===== src/rtl/seg7_reader.sv =====
// Reads a multiplexed seven-segment bus back into BCD digits. Each strobed
// pattern must be stable for STABLE_CYCLES samples before its slot commits.
module seg7_reader #(
  parameter int STABLE_CYCLES = 4,
  parameter int NUM_DIGITS    = 2
) (
  input  logic                    clk,
  input  logic                    reset,
  input  logic [6:0]              segments,
  input  logic [NUM_DIGITS-1:0]   digit_en,
  output logic                    out_valid,
  input  logic                    out_ready,
  output logic [4*NUM_DIGITS-1:0] digits,
  output logic [NUM_DIGITS-1:0]   invalid,
  output logic                    overrun
);
  localparam int CNT_W  = $clog2(STABLE_CYCLES + 1);
  localparam int SLOT_W = (NUM_DIGITS > 1) ? $clog2(NUM_DIGITS) : 1;
  localparam logic [CNT_W-1:0] LAST_CNT = CNT_W'(STABLE_CYCLES - 1);

  typedef enum logic [1:0] {IDLE, COUNTING, LOCKED} run_state_t;

  run_state_t              state_q;
  logic [CNT_W-1:0]        cnt_q;
  logic [NUM_DIGITS+6:0]   hist_q;
  logic [NUM_DIGITS-1:0]   mask_q, mask_d;
  logic [4*NUM_DIGITS-1:0] stage_val_q, stage_val_d, digits_q;
  logic [NUM_DIGITS-1:0]   stage_inv_q, stage_inv_d, invalid_q;
  logic                    out_valid_q, overrun_q;
  logic                    onehot, same, commit, frame_done;
  logic [SLOT_W-1:0]       slot;
  logic [4:0]              dec;

  // Returns {invalid, value}; anything outside the ten digit glyphs reads as F.
  function automatic logic [4:0] decode(input logic [6:0] s);
    case (s)
      7'h3F:   return 5'h00;
      7'h06:   return 5'h01;
      7'h5B:   return 5'h02;
      7'h4F:   return 5'h03;
      7'h66:   return 5'h04;
      7'h6D:   return 5'h05;
      7'h7C:   return 5'h06;
      7'h07:   return 5'h07;
      7'h7F:   return 5'h08;
      7'h67:   return 5'h09;
      default: return 5'h1F;
    endcase
  endfunction

  always_comb begin
    onehot = $onehot(digit_en);
    same   = ({digit_en, segments} == hist_q);
    slot   = '0;
    for (int i = 0; i < NUM_DIGITS; i++)
      if (digit_en[i]) slot = SLOT_W'(i);
    dec        = decode(segments);
    commit     = onehot && same && (state_q == COUNTING) && (cnt_q == LAST_CNT);
    mask_d     = commit ? (mask_q | digit_en) : mask_q;
    frame_done = commit && (&mask_d);
    stage_val_d = stage_val_q;
    stage_inv_d = stage_inv_q;
    if (commit) begin
      stage_val_d[4*slot +: 4] = dec[3:0];
      stage_inv_d[slot]        = dec[4];
    end
  end

  always_ff @(posedge clk) begin
    if (reset) begin
      state_q     <= IDLE;
      cnt_q       <= '0;
      hist_q      <= '0;
      mask_q      <= '0;
      out_valid_q <= 1'b0;
      digits_q    <= '0;
      invalid_q   <= '0;
      overrun_q   <= 1'b0;
    end else begin
      hist_q <= {digit_en, segments};
      if (!onehot) begin
        state_q <= IDLE;
        cnt_q   <= '0;
      end else if (!same) begin
        state_q <= COUNTING;
        cnt_q   <= CNT_W'(1);
      end else if (state_q == COUNTING) begin
        cnt_q <= cnt_q + CNT_W'(1);
        if (commit) state_q <= LOCKED;
      end
      mask_q <= frame_done ? '0 : mask_d;
      // A completed frame is only loaded if the held one is gone or leaving now.
      if (frame_done && (!out_valid_q || out_ready)) begin
        digits_q    <= stage_val_d;
        invalid_q   <= stage_inv_d;
        out_valid_q <= 1'b1;
      end else if (frame_done) begin
        overrun_q <= 1'b1;
      end else if (out_valid_q && out_ready) begin
        out_valid_q <= 1'b0;
      end
    end
  end

  // Staging contents are only read once every mask bit has been rewritten.
  always_ff @(posedge clk) begin
    stage_val_q <= stage_val_d;
    stage_inv_q <= stage_inv_d;
  end

  assign out_valid = out_valid_q;
  assign digits    = digits_q;
  assign invalid   = invalid_q;
  assign overrun   = overrun_q;
endmodule


===== config.mk =====
export PLATFORM = ihp-sg13g2
export DESIGN_NAME = seg7_reader
export DESIGN_NICKNAME = d
export VERILOG_FILES = /design/src/rtl/seg7_reader.sv
export SDC_FILE = /design/constraint.sdc
export NUM_CORES = 1
export LEC_CHECK = 0
export ABC_AREA = 1
export BUFFER_PORTS_ARGS = -buffer_cell sg13g2_buf_2
export CAP_MARGIN = 0
export CELL_PAD_IN_SITES_DETAIL_PLACEMENT = 0
export CELL_PAD_IN_SITES_GLOBAL_PLACEMENT = 1
export CORE_MARGIN = 20
export CORE_UTILIZATION = 40
export CTS_CLUSTER_DIAMETER = 80
export CTS_CLUSTER_SIZE = 8
export DETAILED_ROUTE_END_ITERATION = 12
export GPL_TIMING_DRIVEN = 1
export HOLD_SLACK_MARGIN = 0.12
export PLACE_DENSITY = 0.79
export RECOVER_POWER = 25
export SYNTH_ARGS = -nofsm -noshare
export SYNTH_HDL_FRONTEND = slang
export SYNTH_SLANG_ARGS = --single-unit

===== constraint.sdc =====
create_clock -name clk -period 2 [get_ports clk]
set_clock_uncertainty 0.2 [all_clocks]
set_input_delay 0.2 -clock clk [delete_from_list [all_inputs] [get_ports clk]]
set_output_delay 0.2 -clock clk [all_outputs]
set_load 0.005 [all_outputs]

==> metrics.yaml, run 1 <==
placed_design:
  dp_hpwl_um: 4450
  pre_cts_ws_ns: 0.210
  numPortBuffers: 23
  place_area_mm2: 0.00408
  gp_congestion: 0.488
sta:
  fmax_mhz: 513
  finalSetupViolCount: 0
  final_max_slew_viol_count: 0
  report.final.hold_viol_count: 0
  finalCritPeriodShare_pct: 97.4
  tightestPinTransition_ns: 0.281
  slew_headroom_pct: 88.8
  holdWs_ns: 0.118
  fanout_violations: 0
  fin_crit_ns: 1.95
  tns_ns: 0
  fin_ws_ns: 0.0512
detailed_routing:
  vias: 1565
  wl_metal3_um: 2460
  drtAntennaViolNets: 0
  vias_per_cell: 4.77
  wl_metal2_um: 3120
  metal4_length_um: 101
  wl_per_cell_um: 17.3
  dr.first_iter.drc_count: 66
  wl_um: 5680
  dr.pass1.iters: 4
  remaining_drc_errors: 0
yosys:
  postSynthCellCount: 238
  muxShareOfSynthArea_pct: 0
  ys_types: 25
  synthSimpleGateAreaFrac_pct: 33.0
  synth_area_leaders: "dfrbpq_1 51%, nand2_1 8.6%, nor2_1 4.6%"
  synth_seq_cells: 38
  synth_comb_area_leader: "simple AND/OR/NAND/NOR gates"
  synth.largest_area_cell: "dfrbpq_1"
  syn_area_per_cell_um2: 15.3
  yosys_warnings: 1
  yosysSeqAreaShare_pct: 51.1
  synth_xor_area_share_pct: 4.38
  synth_area_mm2: 0.00364
  synth_compound_area_share_pct: 4.24
  synth_top_area_share_pct: 51.1
clock_network:
  numCtsBuffers: 9
  clockBufferDepth: 2
  cts_num_sinks: 38
  cts-root-buf: "buf_4"
  cts-htree-levels: 3
  cts_tree: "built"
  clk_pin_slew_ns: 0.04
  clock_latency_ns: 0.22
finish:
  filler_cell_count: 534
  stdcell_area_mm2: 0.00444
  multi_input_area_mm2: 0.00152
  drive_gt1_share_pct: 14.3
  area_growth_syn_to_layout_pct: 22.0
  num_antenna_cells: 0
  fin_nets: 340
  seq_area_mm2: 0.00186
setup_path:
  cp.buffers_inverters: 3
  critPathMaxFanout: 6
  reg2reg_depth: 8
  rr_endpoint: "overrun$_SDFFE_PP0P_"
  slowest_delay_ns: 0.38
  cp.arrival_ns: 1.85
  crit_family: "buffers and inverters"
  cp.required_ns: 1.90
  critical_path_depth: 9
  crit_slowest_cell: "dlygate4sd3_1"
  cp_cell_sequence: "dlygate4sd3_1 -> buf_2 -> xnor2_1 -> nor3_2 -> nand3_1 -> a21oi_2 -> nand3_1 -> a21oi_1 -> dlygate4sd3_1"
  criticalPathCategory: "input port to register"
  end_kind: "register"
  rrSetupSlack_ns: 0.33
  r2r_start: "hist_q[0]$_SDFF_PP0_"
  start_kind: "input port"
global_route:
  grt_overflow: 0
  grt_start_max_net_pins: 9
  antenna_found_initial: 0
  track_usage_pct: 4.61
  grt_pass1_wl_um: 9240
  grt_pass1_vias: 1657
power:
  p_total_mw: 1.45
  p_per_area_mw_per_mm2: 328
  max-vdd-ir-drop_v: 0.00529
  leakage_nw: 276
min_path:
  holdPathStages: 2
  hold_path.class: "register to register"
  hold_path_startpoint: "stage_inv_q[1]$_DFF_P_"
  hold_end: "stage_inv_q[1]$_DFF_P_"
floorplanning:
  core_mm2: 0.00862
  initial_core_util_pct: 42.2
  die_y_um: 135
  ioPinCount: 24
  rows: 24
  nWellTaps: 0
  dieArea_mm2: 0.0183
  fp.dieW_um: 135
job:
  maxCapViolations: 0
outcome:
  outcome: "complete, no violations"
==> flip-flops by register name (all words and copies together) (netlist names) <==
register	count
invalid	2
overrun	1
digits	8
hist_q	9
stage_val_q	8
out_valid	1
state_q	2
mask_q	2
stage_inv_q	2
cnt_q	3
==> synthesized netlist by cell type <==
| master | n |
|---|---|
| nand2_2 | 5 |
| nor2b_1 | 17 |
| buf_4 | 1 |
| nand2b_2 | 5 |
| inv_2 | 1 |
| nor2b_2 | 2 |
| nand4_1 | 4 |
| tiehi | 1 |
| o21ai_1 | 4 |
| inv_1 | 29 |
| nand3_1 | 10 |
| buf_16 | 1 |
| xor2_1 | 2 |
| nand2_1 | 43 |
| dfrbpq_1 | 38 |
| nor3_1 | 6 |
| buf_8 | 1 |
| nor2_1 | 23 |
| nor3_2 | 1 |
| xnor2_1 | 9 |
| nand2b_1 | 10 |
| buf_1 | 1 |
| nor2_2 | 10 |
| nand3b_1 | 1 |
| a21oi_1 | 13 |
==> worst max path at each step <==
stage	start	slack, ns	end
4_1_cts	digit_en[1]	0.07	overrun$_SDFFE_PP0P_
2_1_floorplan	segments[4]	0.51	digits[2]$_SDFFE_PP0P_
5_1_grt	segments[6]	-0.009	invalid[1]$_SDFFE_PP0P_
6_report	digit_en[1]	0.05	overrun$_SDFFE_PP0P_
3_5_place_dp	digit_en[1]	0.21	invalid[1]$_SDFFE_PP0P_
3_3_place_gp	digit_en[1]	0.29	invalid[1]$_SDFFE_PP0P_
==> repair_timing <==
action,CTS,global route
setup endpoints to repair,0,11
setup buffers,0,3
hold buffers,13,0
endpoints found under the hold margin,20,0
gates resized for setup,0,1
==> through the flow <==
step / instances / utilization, %
global placement: 301 / 47.3
global route: 328 / 51.5
CTS: 325 / 51.4
floorplan: 275 / -
finish: 328 / 51.5
detailed placement: 301 / 47.3
==> report_power, final <==
part	switching (mW)	internal, mW
logic	0.0441	0.0349
clock network	0.166	0.168
registers	0.00352	1.04
==> worst reg2reg max path, stage by stage, from the launching register on <==
cell and delay, ns:
dfrbpq_1 0.19, xor2_1 0.10, nor2_1 0.06, nor2b_2 0.15, nand3_1 0.17, a21oi_2 0.12
nand3_1 0.11, a21oi_1 0.08, dlygate4sd3_1 0.38
==> final cells by class <==
| cell class | instances | area share [%] |
|---|---|---|
| Clock inverter | 2 | 0.245 |
| Sequential cell | 38 | 41.9 |
| Multi-Input combinational cell | 165 | 34.3 |
| Timing Repair Buffer | 46 | 10.7 |
| Clock buffer | 9 | 2.94 |
| Tie cell | 38 | 6.21 |
| Inverter | 30 | 3.72 |
==> placed cells by master (no fill, tap or decap), types with 2 or more instances in the layout <==
cell and instances:
nand2_1 43, dfrbpq_1 38, tiehi 38, inv_1 31, nor2_1 23, buf_1 20, nor2b_1 17, dlygate4sd3_1 13
buf_2 13, a21oi_1 12, nand3_1 10, nor2_2 10, nand2b_1 10, xnor2_1 9, buf_4 9, nor3_1 6
nand2_2 5, nand2b_2 5, nand4_1 4, o21ai_1 4, xor2_1 2, nor2b_2 2
==> kinds of logic after synthesis <==
| family | Yosys count |
|---|---|
| AO/OA/AOI/OAI | 17 |
| XOR/XNOR | 11 |
| AND/OR/NAND/NOR | 137 |
| other | 1 |
| flip-flops | 38 |
| buffers and inverters | 34 |
==> layer usage <==
metal | global-route usage (%) | share of wire, %
Metal5 | 0 | 0
Metal4 | 0 | 1.8
Metal3 | 7.11 | 43
Metal2 | 11.9 | 55
No activity file was read; power rests on OpenSTA's default activity.
==> run 2: changes to the inputs <==
- CELL_PAD_IN_SITES_DETAIL_PLACEMENT: 0 -> not set
- CELL_PAD_IN_SITES_GLOBAL_PLACEMENT: 1 -> not set
- CORE_UTILIZATION: 40 -> 45
- PLACE_DENSITY: 0.79 -> 0.72
==> run 2 against run 1 <==
Critical path depth did not move. Non-clock buffer count fell by 3. Cell area fell by 0.86%. Cell count is 0.91% lower. Power barely moved. Sequential power hardly changed. Worst setup slack better by 0.031 ns. Combinational power down 0.9%. Critical path type unchanged. Critical endpoint unchanged.
==> metrics.yaml, run 2 (same netlist as run 1, synthesis figures left out) <==
placed_design:
  numPortBuffers: 23
  gp_congestion: 0.501
  place_area_mm2: 0.00409
  dp_hpwl_um: 4430
clock_network:
  postCtsSetupBuffers: 0
  clock_latency_ns: 0.22
  clk_pin_slew_ns: 0.04
  cts_tree: "built"
  cts-htree-levels: 3
  cts_num_sinks: 38
  numCtsBuffers: 9
  cts-root-buf: "buf_4"
  clockBufferDepth: 2
finish:
  area_growth_syn_to_layout_pct: 20.9
  largest_reg_flops: 9
  filler_cell_count: 465
  final_common_cell: "nand2_1"
  fin_nets: 337
  stdcell_area_mm2: 0.00440
  largest-register: "hist_q"
  final_cell_mix: "43 x nand2_1, 38 x dfrbpq_1, 38 x tiehi"
  drive_gt1_share_pct: 13.8
  num_antenna_cells: 0
power:
  leakage_nw: 227
  max-vdd-ir-drop_v: 0.00364
  p_per_area_mw_per_mm2: 330
setup_path:
  critPathMaxFanout: 6
  crit_family: "buffers and inverters"
  cp_cell_sequence: "dlygate4sd3_1 -> buf_2 -> xnor2_1 -> nor3_2 -> nand3_1 -> a21oi_1 -> nand3_1 -> a21oi_1 -> dlygate4sd3_1"
  r2r_start: "hist_q[4]$_SDFF_PP0_"
  cp.arrival_ns: 1.83
  cp.buffers_inverters: 3
  crit_slowest_cell: "dlygate4sd3_1"
  cp.required_ns: 1.91
  start_kind: "input port"
  end_kind: "register"
  slowest_delay_ns: 0.36
  criticalPathCategory: "input port to register"
  crit_start: "digit_en[1]"
global_route:
  antenna_found_initial: 0
  grt_pass1_vias: 1624
  track_usage_pct: 4.72
  grt_start_max_net_pins: 9
  grt_pass1_wl_um: 9000
  grt_overflow: 0
outcome:
  outcome: "complete, no violations"
sta:
  rsz0062_at_grt: "true"
  fin_crit_ns: 1.92
  fmax_mhz: 521
  finalSetupViolCount: 0
  holdWs_ns: 0.117
  finalCritPeriodShare_pct: 95.9
  tns_ns: 0
  fanout_violations: 0
  final_max_slew_viol_count: 0
  tightestPinTransition_ns: 0.285
  slew_headroom_pct: 88.6
  report.final.hold_viol_count: 0
detailed_routing:
  remaining_drc_errors: 0
  vias_per_cell: 4.71
  drtAntennaViolNets: 0
  wl_um: 5480
  vias: 1532
  wl_per_cell_um: 16.9
  dr.first_iter.drc_count: 38
  dr.pass1.iters: 4
floorplanning:
  core_mm2: 0.00780
  dieArea_mm2: 0.0169
  die_y_um: 130
  nWellTaps: 0
  rows: 23
  ioPinCount: 24
  initial_core_util_pct: 46.7
  fp.dieW_um: 130
job:
  maxCapViolations: 0
min_path:
  hold_path_startpoint: "state_q[1]$_SDFFE_PP0P_"
  hold_path.class: "register to register"
## run 2: cell types whose count changed in the layout (fill, tap and decap cells not counted)
cell,previous run,this run
a21oi_1,12,13
a21oi_2,1,0
buf_1,20,19
buf_2,13,12
dlygate4sd3_1,13,12
## run 2: path summary, 6_finish.rpt
path                                           endpoint  slack, ns  cells past startpoint
worst min-delay path            state_q[1]$_SDFFE_PP0P_       0.12                      2
worst max register to register     overrun$_SDFFE_PP0P_       0.35                      8
worst max-delay path               overrun$_SDFFE_PP0P_       0.08                      9
worst min register to register  state_q[1]$_SDFFE_PP0P_       0.12                      2
## run 2: power breakdown
part	total [mW]	switching, mW	internal, mW
sequential	1.04	0.00360	1.04
combinational	0.0783	0.0432	0.0352
clock	0.335	0.167	0.168
total	1.45	0.214	1.24
## run 2: metal layers
metal,wire (um),up-vias,global-route usage (%)
Metal1,-,900,-
Metal2,3040,618,12.1
Metal3,2360,14,7.32
Metal4,82,0,0.0554
Metal5,0,-,0
## run 2: timing repair
action                                  4_1_cts  5_1_grt
gates resized for setup                       0        1
endpoints found under the setup margin        0        6
hold buffers                                 12        0
hold endpoints to repair                     15        0
## run 2: layout make-up
class                      instances  area (um^2)  share of cell area [%]
inverter                          30          165                    3.75
tie                               38          276                    6.26
sequential                        38         1860                    42.3
multi-input combinational        165         1520                    34.4
timing repair buffer              43          443                    10.1
clock buffer                       9          131                    2.97
clock inverter                     2         10.9                   0.247
## run 2: stage by stage
stage | utilization, % | instances | setup slack [ns] | power [mW]
floorplan | - | 275 | 0.510 | 1.10
detailed placement | 52.4 | 302 | 0.251 | 1.12
global placement | 52.4 | 302 | 0.285 | 1.12
CTS | 56.7 | 325 | 0.101 | 1.47
finish | 56.4 | 325 | 0.0821 | 1.45
global route | 56.4 | 325 | -0.0145 | 1.51
## run 2: worst reg2reg max path, stage by stage (launching register included)
cell and delay (ns):
dfrbpq_1 0.18, xor2_1 0.10, nor2_1 0.06, nor2b_2 0.15, nand3_1 0.14, a21oi_1 0.15
nand3_1 0.12, a21oi_1 0.07, dlygate4sd3_1 0.36
==> run 3: changes to the inputs <==
- CTS_CLUSTER_DIAMETER: 80 -> not set
- REMOVE_ABC_BUFFERS: not set -> 1
==> run 3 against run 2 <==
Non-clock buffer count up 6. Critical path type unchanged. Core utilization rose by 0.88 points. Cell area grew 1.6%.
==> metrics.yaml, run 3 (same netlist as run 1, synthesis figures left out) <==
clock_network:
  cts_num_sinks: 38
  clock_latency_ns: 0.23
  cts-root-buf: "buf_4"
  cts_tree: "built"
  clk_pin_slew_ns: 0.04
  cts-htree-levels: 3
  numCtsBuffers: 9
  clockBufferDepth: 2
global_route:
  grt_pass1_wl_um: 9780
  grt_overflow: 0
  grt_pass1_vias: 1722
  grt_start_max_net_pins: 9
  antenna_found_initial: 0
  track_usage_pct: 5.14
setup_path:
  rrSetupSlack_ns: 0.32
  cp.arrival_ns: 1.85
  cp.required_ns: 1.91
  rr_endpoint: "digits[5]$_SDFFE_PP0P_"
  r2r_start: "hist_q[4]$_SDFF_PP0_"
  critPathMaxFanout: 7
  reg2reg_depth: 11
  start_kind: "input port"
  criticalPathCategory: "input port to register"
  end_kind: "register"
floorplanning:
  initial_core_util_pct: 46.7
  rows: 23
  ioPinCount: 24
  nWellTaps: 0
  die_y_um: 130
  fp.dieW_um: 130
  dieArea_mm2: 0.0169
  core_mm2: 0.00780
sta:
  report.final.hold_viol_count: 0
  fanout_violations: 0
  tightestPinTransition_ns: 0.228
  fin_crit_ns: 1.94
  final_max_slew_viol_count: 0
  finalCritPeriodShare_pct: 97.1
  fmax_mhz: 515
  tns_ns: 0
  holdWs_ns: 0.116
  slew_headroom_pct: 90.9
  finalSetupViolCount: 0
  rsz0062_at_grt: "true"
power:
  share_comb_of_total_power_pct: 5.4
  sw_frac_of_total_pct: 15.0
  p_total_mw: 1.46
  p_sw_mw: 0.219
  leakage_nw: 225
  max-vdd-ir-drop_v: 0.00253
  p_per_area_mw_per_mm2: 326
  p_int_mw: 1.24
  clkPwrFrac_pct: 23.2
  p_seq_share_pct: 71.4
finish:
  largest-register: "hist_q"
  area_growth_syn_to_layout_pct: 22.8
  num_antenna_cells: 0
  largest_reg_flops: 9
  fin_nets: 343
  drive_gt1_share_pct: 14.5
  final_common_cell: "nand2_1"
  final_cell_mix: "43 x nand2_1, 38 x dfrbpq_1, 38 x tiehi"
min_path:
  holdPathStages: 2
  hold_end: "state_q[1]$_SDFFE_PP0P_"
  hold_path_startpoint: "state_q[1]$_SDFFE_PP0P_"
  hold_path.class: "register to register"
outcome:
  outcome: "complete, no violations"
detailed_routing:
  dr.pass1.iters: 4
  wl_um: 5710
  vias_per_cell: 4.88
  remaining_drc_errors: 0
  vias: 1616
  wl_per_cell_um: 17.2
  dr.first_iter.drc_count: 56
  drtAntennaViolNets: 0
placed_design:
  gp_congestion: 0.481
  dp_hpwl_um: 4290
  numPortBuffers: 23
job:
  maxCapViolations: 0
-- run 3: cell count changes in the layout (fill, tap and decap cells not counted), sizes merged --
cell and change:
buf +5, dlygate4sd3 +1
-- run 3: how the worst max path moves through the flow --
stage                             end   startpoint  cells past startpoint  slack, ns
5_1_grt        digits[1]$_SDFFE_PP0P_  segments[4]                     13      -0.06
3_3_place_gp   digits[1]$_SDFFE_PP0P_  digit_en[1]                     10       0.24
2_1_floorplan  digits[4]$_SDFFE_PP0P_  segments[4]                      9       0.16
4_1_cts        digits[5]$_SDFFE_PP0P_  digit_en[1]                     11       0.02
6_report       digits[5]$_SDFFE_PP0P_  segments[4]                     13       0.06
3_5_place_dp   digits[5]$_SDFFE_PP0P_  digit_en[1]                     10       0.18
-- run 3: critical path, stage by stage --
cell and delay (ns):
dlygate4sd3_1 0.36, buf_2 0.11, xor2_1 0.11, nor2_1 0.07
nor2b_2 0.15, nand3_1 0.19, a21oi_2 0.13, buf_1 0.09
nand3_1 0.13, buf_2 0.18, nand2b_2 0.05, nand2_2 0.04
nor2_2 0.05
-- run 3: what timing repair did --
action,4_1_cts,5_1_grt
hold buffers,14,0
endpoints found under the setup margin,0,10
setup buffers,0,7
hold endpoints to repair,21,0
gates resized for setup,0,5
-- run 3: area by class of cell --
class | instances | area (um^2)
Multi-Input combinational cell | 165 | 1530
Fill cell | 463 | 3330
Timing Repair Buffer | 49 | 503
Clock buffer | 9 | 131
Tie cell | 38 | 276
Inverter | 30 | 165
Clock inverter | 2 | 10.9
Sequential cell | 38 | 1860
-- run 3: routing by layer --
layer	vias up	track usage, %	wire (um)
Metal1	909	-	-
Metal2	685	14.0	3180
Metal3	22	7.41	2400
Metal4	0	0	129
Metal5	-	0	0
-- run 3: power groups by stage --
stage / logic (mW) / clock network [mW] / registers (mW)
detailed placement: 0.0640 / 0 / 1.05
CTS: 0.0776 / 0.349 / 1.04
finish: 0.0792 / 0.339 / 1.04
global route: 0.0893 / 0.382 / 1.04
floorplan: 0.0411 / 0 / 1.05
global placement: 0.0632 / 0 / 1.05
-- run 3: stage by stage --
step / setup WS, ns / area (um^2) / cells / util (%)
4_1_cts: 0.0232 / 4440 / 325 / 56.9
6_report: 0.0575 / 4470 / 331 / 57.3
3_3_place_gp: 0.243 / 4070 / 300 / 52.2
3_5_place_dp: 0.180 / 4070 / 300 / 52.2
2_1_floorplan: 0.158 / 3820 / 271 / -
5_1_grt: -0.0623 / 4470 / 331 / 57.3
